==> config.mk <==
export PLATFORM = ihp-sg13g2
export DESIGN_NAME = ds_seq
export DESIGN_NICKNAME = d
export VERILOG_FILES = /design/src/rtl/ds_seq.sv
export SDC_FILE = /design/constraint.sdc
export NUM_CORES = 1
export LEC_CHECK = 0
export ABC_AREA = 1
export BUFFER_PORTS_ARGS = -buffer_cell sg13g2_buf_1
export CAP_MARGIN = 20
export CORE_AREA = 24 24 257 260
export CTS_CLUSTER_DIAMETER = 80
export DETAILED_ROUTE_END_ITERATION = 7
export DIE_AREA = 0 0 281 284
export MAX_ROUTING_LAYER = Metal4
export PLACE_DENSITY_LB_ADDON = 0.12
export SYNTH_ARGS = -nofsm -noshare
export SYNTH_HDL_FRONTEND = slang
export SYNTH_SLANG_ARGS = --single-unit
==> constraint.sdc <==
create_clock -name clk -period 4.2 [get_ports clk]
set_input_delay 0.84 -clock clk [delete_from_list [all_inputs] [get_ports clk]]
set_output_delay 0.84 -clock clk [all_outputs]
set_load 0.01 [all_outputs]
==> src/rtl/ds_seq.sv <==
// ds_seq: sequenced divide-then-subtract unit.
// Computes quotient = x / y (unsigned) and difference = quotient - z.
// A restoring divider produces one quotient bit per cycle. A registered
// subtract stage follows it. Valid/ready handshakes are used on both
// sides, and only one operation is in flight at a time.
module ds_seq #(
  parameter int WIDTH = 32,
  parameter int CW    = 6
) (
  input  logic             clk,
  input  logic             rst,
  input  logic             in_valid,
  output logic             in_ready,
  input  logic [WIDTH-1:0] x,
  input  logic [WIDTH-1:0] y,
  input  logic [WIDTH-1:0] z,
  input  logic             abort,
  output logic             out_valid,
  input  logic             out_ready,
  output logic [WIDTH-1:0] quotient,
  output logic [WIDTH-1:0] difference,
  output logic             div_by_zero,
  output logic             busy
);

  typedef enum logic [1:0] {
    IDLE = 2'd0,
    DIV  = 2'd1,
    SUB  = 2'd2,
    DONE = 2'd3
  } state_t;

  state_t           state;
  logic [CW-1:0]    cnt;
  // The dividend shifts out at the top while quotient bits shift in at
  // the bottom. After WIDTH steps this register holds the quotient.
  logic [WIDTH-1:0] dvd;
  logic [WIDTH-1:0] dvs;
  logic [WIDTH-1:0] rem;
  logic [WIDTH-1:0] zr;
  logic             dbz;

  logic [WIDTH:0]   trial;
  logic             take;
  logic [WIDTH-1:0] rem_next;

  // One restoring step: shift in the next dividend bit, then subtract
  // the divisor if it fits.
  always_comb begin
    // NOTE: every combinational output gets a default first so no path leaves it unassigned (no latch).
    trial    = {rem, dvd[WIDTH-1]};
    take     = (trial >= {1'b0, dvs});
    rem_next = trial[WIDTH-1:0];
    if (take) begin
      // The true result is below dvs, so the low WIDTH bits are exact.
      rem_next = trial[WIDTH-1:0] - dvs;
    end
  end

  // Status flags are decoded directly from the state register.
  assign in_ready  = (state == IDLE);
  assign out_valid = (state == DONE);
  assign busy      = (state != IDLE);

  // Control FSM, working registers and result registers.
  always_ff @(posedge clk or negedge rst) begin
    if (!rst) begin
      // NOTE: sequential state uses non-blocking assignments so all registers update together at the edge.
      state       <= IDLE;
      cnt         <= '0;
      dvd         <= '0;
      dvs         <= '0;
      rem         <= '0;
      zr          <= '0;
      dbz         <= 1'b0;
      quotient    <= '0;
      difference  <= '0;
      div_by_zero <= 1'b0;
    end else begin
      unique case (state)
        IDLE: begin
          if (in_valid) begin
            dvs <= y;
            zr  <= z;
            rem <= '0;
            cnt <= '0;
            if (y == '0) begin
              dvd   <= '1;
              dbz   <= 1'b1;
              state <= SUB;
            end else begin
              dvd   <= x;
              dbz   <= 1'b0;
              state <= DIV;
            end
          end
        end
        DIV: begin
          if (abort) begin
            state <= IDLE;
          end else begin
            rem <= rem_next;
            dvd <= {dvd[WIDTH-2:0], take};
            cnt <= cnt + 1'b1;
            if (cnt == CW'(WIDTH - 1)) begin
              state <= SUB;
            end
          end
        end
        SUB: begin
          if (abort) begin
            state <= IDLE;
          end else begin
            quotient    <= dvd;
            difference  <= dvd - zr;
            div_by_zero <= dbz;
            state       <= DONE;
          end
        end
        DONE: begin
          // The result stays presented until it is consumed. Abort has no effect here.
          if (out_ready) begin
            state <= IDLE;
          end
        end
        default: state <= IDLE;
      endcase
    end
  end

endmodule

==> results.py, run 1 <==
metrics = {
    "hold_path": {
        "hp-class": "register to register",
    },
    "critical_path": {
        "cp_common_cell": "nand2_2",
        "critPathMaxStageDelay_ps": 250,
        "worstSetupPathType": "register to register",
        "cp-start-kind": "register",
        "path_max_fanout": 8,
        "crit_arrival_ps": 3370,
        "crit_path_end_kind": "register",
        "critPathSlowestCell": "dfrbpq_1",
        "crit_required_ps": 4380,
    },
    "yosys": {
        "synth_fp_nets": 1425,
        "ys_warn_count": 1,
        "yosysSeqAreaShare": 0.484,
        "syn_area_um2": 20400,
        "synth.avg_cell_area_um2": 15.4,
        "netlist_instances": 1324,
        "yosysUniqueCellTypes": 30,
        "ys_ff_latch": 202,
    },
    "routing": {
        "drt-initial-drc-count": 346,
        "avgRoutedWirePerCell_um": 26.6,
        "drc": 0,
        "routed_via_density": 5.73,
        "ant_nets": 0,
        "num_vias": 9076,
        "firstDrtPassIters": 4,
        "drt-total-wl_mm": 42.1,
    },
    "final_layout": {
        "area_growth_pct": 13.9,
        "finalNetCount": 1680,
        "fillers": 3342,
        "fin_cells": 1584,
        "drive_above_1_share": 0.110,
        "utilization": 0.434,
        "n_antenna_cell": 0,
    },
    "global_route": {
        "busiest_layer": "Metal2",
        "grt_pass1_vias": 9594,
        "grt.total_usage": 0.0938,
        "antenna_found_initial": 0,
        "grt_max_degree": 9,
        "grt.overflow.total": 0,
        "grt_pass1_wl_mm": 63.9,
        "grtUsagemetal3": 0.118,
        "gr-usage-metal4": 0,
        "metal2_usage": 0.156,
    },
    "power": {
        "pwr-share-seq": 0.435,
        "switchingPower_mw": 3.20,
        "p_leak_nw": 2020,
        "power_frac_comb": 0.384,
        "swShare": 0.333,
        "p_int_mw": 6.39,
        "ir_drop_uv": 7240,
        "clkPwrFrac": 0.181,
        "p_per_area_nw_per_um2": 412,
    },
    "floorplanning": {
        "initial_core_util": 0.381,
        "die_area_um2": 79800,
        "fp-row-count": 61,
        "die_y_um": 284,
        "die_w_um": 281,
        "ios": 169,
        "tap_cells": 0,
        "core_um2": 53700,
    },
    "cts": {
        "clkTransAtPathRegs_ps": 30,
        "cts_resized": 0,
        "cts_buffer_depth": 3,
        "clock-sinks": 202,
        "ctsHoldBuffers": 0,
        "root_buffer": "buf_8",
        "cts_max_level": 2,
        "cts_made_buffers": 33,
        "postCtsSetupBuffers": 0,
        "cts_tree": "built",
        "clk_latency_ps": 310,
    },
    "sta": {
        "worst_pin_slew_ps": 468,
        "clock_skew_ps": 6.95,
        "setup_viol": 0,
        "rsz0062_at_grt": "false",
        "hold_viol": 0,
        "tns_ps": 0,
        "post-route-worst-setup-slack_ps": 1020,
        "post-route-period-util": 0.758,
        "slew_headroom": 0.813,
        "fin_crit_ps": 3180,
        "drv_slew": 0,
        "fmax_mhz": 314,
        "drv_fanout": 0,
        "timing.hold.ws_ps": 280,
    },
    "placed_design": {
        "dp_hpwl_mm": 34.4,
        "place_ws_ps": 1040,
        "dp_cells": 1544,
        "gp_congestion": 0.641,
        "portBuffers": 168,
    },
    "status": {
        "status": "finished, final reports clean",
    },
    "job": {
        "maxCapViolations": 0,
    },
}
final timing paths:
| path | startpoint | endpoint | slack, ps | cells past startpoint |
|---|---|---|---|---|
| max reg2reg | dvd[31] | rem[6] | 1020 | 38 |
| min | cnt[3] | cnt[3] | 280 | 2 |
| min in group asynchronous | rst | rem[28] | 910 | 1 |
| min reg2reg | cnt[3] | cnt[3] | 280 | 2 |
| max in group asynchronous | rst | dvd[9] | 2260 | 5 |
| max | dvd[31] | rem[6] | 1020 | 38 |
critical path: cells and delay by family, from the launching register on:
| kind | cells | cell delay, ps |
|---|---|---|
| flops | 1 | 250 |
| compound gates | 5 | 540 |
| simple gates | 30 | 1680 |
| buf+inv | 3 | 580 |
cells in the final DEF, fill, tap and decap left out, types with 31 or more instances in the layout:
cell type  netlist  routed
buf_1           39     269
nand2_1        192     192
inv_1          102     103
a21oi_1         86      86
a21oi_2         31      31
dfrbpq_1       202     202
xor2_1          32      32
nor2_1         124     124
nand2b_1        71      71
xnor2_1         32      32
nand2_2         73      73
nand3_1         59      59
mux2_1          40      40
o21ai_1        161     161
kinds of logic after synthesis:
logic type             count (synthesis)  share of synthesized area
flip-flops                           202                      0.484
AND/OR/NAND/NOR                      561                      0.230
AO/OA/AOI/OAI                        287                      0.137
multiplexers                          41                     0.0365
XOR/XNOR                              64                     0.0455
buffers and inverters                169                     0.0672
stage by stage:
step	cell area, um^2	power, mW
after floorplan	20400	7.15
after global placement	21800	7.90
after detailed placement	21800	7.93
after CTS	23300	9.68
after global routing	23300	10.3
final	23300	9.59
layout make-up:
type,instances,area (um^2),share of cell area
Inverter,118,726,0.0312
Sequential cell,202,9900,0.425
Multi-Input combinational cell,953,9160,0.394
Timing Repair Buffer,271,1970,0.0847
Clock inverter,5,38.1,0.00164
Clock buffer,35,1480,0.0635
power groups by stage:
| stage | Combinational [mW] | Clock, mW | Sequential, mW |
|---|---|---|---|
| floorplan | 2.99 | 0 | 4.16 |
| finish | 3.69 | 1.73 | 4.17 |
| global route | 4.18 | 1.83 | 4.25 |
| global placement | 3.70 | 0 | 4.20 |
| detailed placement | 3.73 | 0 | 4.20 |
| CTS | 3.74 | 1.75 | 4.19 |
cell usage after synthesis, drive strengths merged:
| cell type | n | area share |
|---|---|---|
| o21ai | 161 | 0.071 |
| buf | 51 | 0.032 |
| xnor2 | 32 | 0.023 |
| dfrbpq | 202 | 0.48 |
| mux2 | 41 | 0.036 |
| nand4 | 3 | 0.0016 |
| xor2 | 32 | 0.023 |
| and2 | 4 | 0.0018 |
| nor2 | 135 | 0.050 |
| nand3 | 59 | 0.026 |
| nor4 | 8 | 0.0043 |
| a21oi | 117 | 0.060 |
| nand2 | 265 | 0.11 |
| a22oi | 7 | 0.0037 |
| nor2b | 14 | 0.0062 |
| nand2b | 72 | 0.032 |
| nand3b | 1 | 0.00062 |
| inv | 118 | 0.036 |
| a21o | 2 | 0.0012 |
sequential cells by signal, summed over array words and instances, names as in the netlist:
register,cells
cnt,6
dbz,1
difference,32
div_by_zero,1
dvd,32
dvs,32
quotient,32
rem,32
state,2
zr,32
metal layers:
layer	routed length, um	up-vias
Metal2	21900	4043
Metal3	19900	54
Metal5	0	-
Metal4	310	0
Metal1	-	4979
No activity file was read; power rests on OpenSTA's default activity.
==> run 2, diff against run 1 <==
==> constraint.sdc (replaced) <==
create_clock -name clk -period 2.75 [get_ports clk]
set_input_delay 0.55 -clock clk [delete_from_list [all_inputs] [get_ports clk]]
set_output_delay 0.55 -clock clk [all_outputs]
set_load 0.01 [all_outputs]
==> results.py, run 2 (synthesis results as in run 1) <==
metrics = {
    "status": {
        "status": "finished, final reports clean",
    },
    "floorplanning": {
        "die_w_um": 281,
        "fp-row-count": 61,
        "ios": 169,
        "initial_core_util": 0.381,
        "die_area_um2": 79800,
        "die_y_um": 284,
        "tap_cells": 0,
        "core_um2": 53700,
    },
    "placed_design": {
        "portBuffers": 168,
        "gp_congestion": 0.635,
        "dpl-instance-area_um2": 22000,
        "place_ws_ps": -89.4,
        "dp_hpwl_mm": 35.4,
    },
    "cts": {
        "clock-sinks": 202,
        "clkTransAtPathRegs_ps": 30,
        "cts_max_level": 2,
        "cts_tree": "built",
        "clk_latency_ps": 300,
        "cts_made_buffers": 32,
        "root_buffer": "buf_8",
        "cts_buffer_depth": 3,
    },
    "job": {
        "maxCapViolations": 0,
    },
    "sta": {
        "hold_viol": 0,
        "fmax_mhz": 385,
        "post-route-worst-setup-slack_ps": 151,
        "setup_viol": 0,
        "slew_headroom": 0.811,
        "fin_crit_ps": 2600,
        "clock_skew_ps": 11.1,
        "drv_slew": 0,
        "rsz0062_at_grt": "true",
        "drv_fanout": 0,
        "tns_ps": 0,
        "worst_pin_slew_ps": 474,
        "post-route-period-util": 0.945,
    },
    "critical_path": {
        "cp-start-kind": "register",
        "rrSetupSlack_ps": 150,
        "critPathMaxStageDelay_ps": 210,
        "path_max_fanout": 4,
        "cp_common_cell": "nand2_2",
        "worstSetupPathType": "register to register",
        "rr_endpoint": "difference[30]",
        "crit_arrival_ps": 2780,
        "rr_startpoint": "dvd[0]",
        "worstSetupEndpoint": "difference[30]",
        "crit_required_ps": 2930,
        "ff2ff_path_depth": 34,
        "crit_path_end_kind": "register",
        "critPathSlowestCell": "dfrbpq_2",
        "cp-startpoint": "dvd[0]",
    },
    "hold_path": {
        "hp-class": "register to register",
        "hold_start": "cnt[3]",
    },
    "final_layout": {
        "drive_above_1_share": 0.129,
        "n_antenna_cell": 0,
        "utilization": 0.446,
        "layout_common_cells": "297 x buf_1, 198 x dfrbpq_1, 178 x nand2_1, 161 x o21ai_1, 124 x nor2_1",
        "fin_area_um2": 23900,
        "layout_commonest_cell": "buf_1",
        "finalNetCount": 1728,
        "fillers": 3336,
        "area_growth_pct": 17.1,
    },
    "routing": {
        "num_vias": 9184,
        "drt-metal2-wl_mm": 23.2,
        "metal4_length_um": 566,
        "drt-initial-drc-count": 306,
        "ant_nets": 0,
        "drc": 0,
        "firstDrtPassIters": 5,
        "dr_wl_metal3_mm": 19.9,
        "avgRoutedWirePerCell_um": 26.8,
        "routed_via_density": 5.63,
        "drt-total-wl_mm": 43.7,
    },
    "global_route": {
        "grt.total_usage": 0.0968,
        "grt.overflow.total": 0,
        "grt_max_degree": 9,
        "antenna_found_initial": 0,
        "grt_pass1_vias": 9608,
        "grt_pass1_wl_mm": 65.7,
    },
    "power": {
        "p_per_area_nw_per_um2": 639,
        "ir_drop_uv": 10400,
        "p_leak_nw": 1980,
    },
}
==> run 2: changes by cell type in the layout (fill, tap and decap cells not counted) <==
cell and delta:
buf_16 +2, buf_4 +1, inv_4 -1, buf_8 +10, inv_2 -2, inv_1 +2, buf_1 +28, dfrbpq_2 +4
dfrbpq_1 -4, nand2_1 -14, nand2_2 +14, buf_2 +8
==> run 2: critical path, delay by kind of cell (launching register included) <==
family	cells	cell delay, ps
compound gates	1	90
buf+inv	1	30
flops	1	210
simple gates	32	2150
==> run 2: final cells by class <==
type                       instances  area [um^2]  area share
clock buffer                      35         1460      0.0609
sequential                       202         9900       0.414
multi-input combinational        953         9220       0.385
clock inverter                     4         23.6    0.000986
inverter                         118          726      0.0303
timing repair buffer             320         2610       0.109
==> run 2: per-layer routing <==
metal,share of wire,track usage,up-vias
Metal2,0.53,0.165,4032
Metal1,-,-,5085
Metal5,0,-,-
Metal3,0.46,0.118,67
Metal4,0.013,0.00117,0
==> run 2: through the flow <==
stage                     hold WS, ps  total power [mW]  cells
after CTS                         286              15.0   1600
final                             285              15.3   1632
after global placement            278              12.3   1559
after floorplan                   262              10.9   1324
after global routing              298              16.4   1632
after detailed placement          277              12.3   1560
==> run 2: where the power goes <==
part	total (mW)	internal, mW	switching (mW)
clock	2.59	1.69	0.896
combinational	6.34	2.74	3.60
sequential	6.38	5.84	0.542
total	15.3	10.3	5.03
==> run 2: worst min-delay path by stage <==
| stage | endpoint | slack (ps) | cells past startpoint |
|---|---|---|---|
| 3_5_place_dp | cnt[3] | 280 | 2 |
| 2_1_floorplan | cnt[3] | 260 | 2 |
| 6_report | cnt[3] | 290 | 2 |
| 3_3_place_gp | quotient[10] | 280 | 2 |
| 4_1_cts | cnt[3] | 290 | 2 |
| 5_1_grt | quotient[25] | 300 | 2 |
==> run 2: repair_timing <==
item                                    4_1_cts  5_1_grt
resized for setup                             2       37
pin swaps                                     2        9
setup buffers                                 1       35
hold buffers                                  0        0
endpoints found under the setup margin        6       37
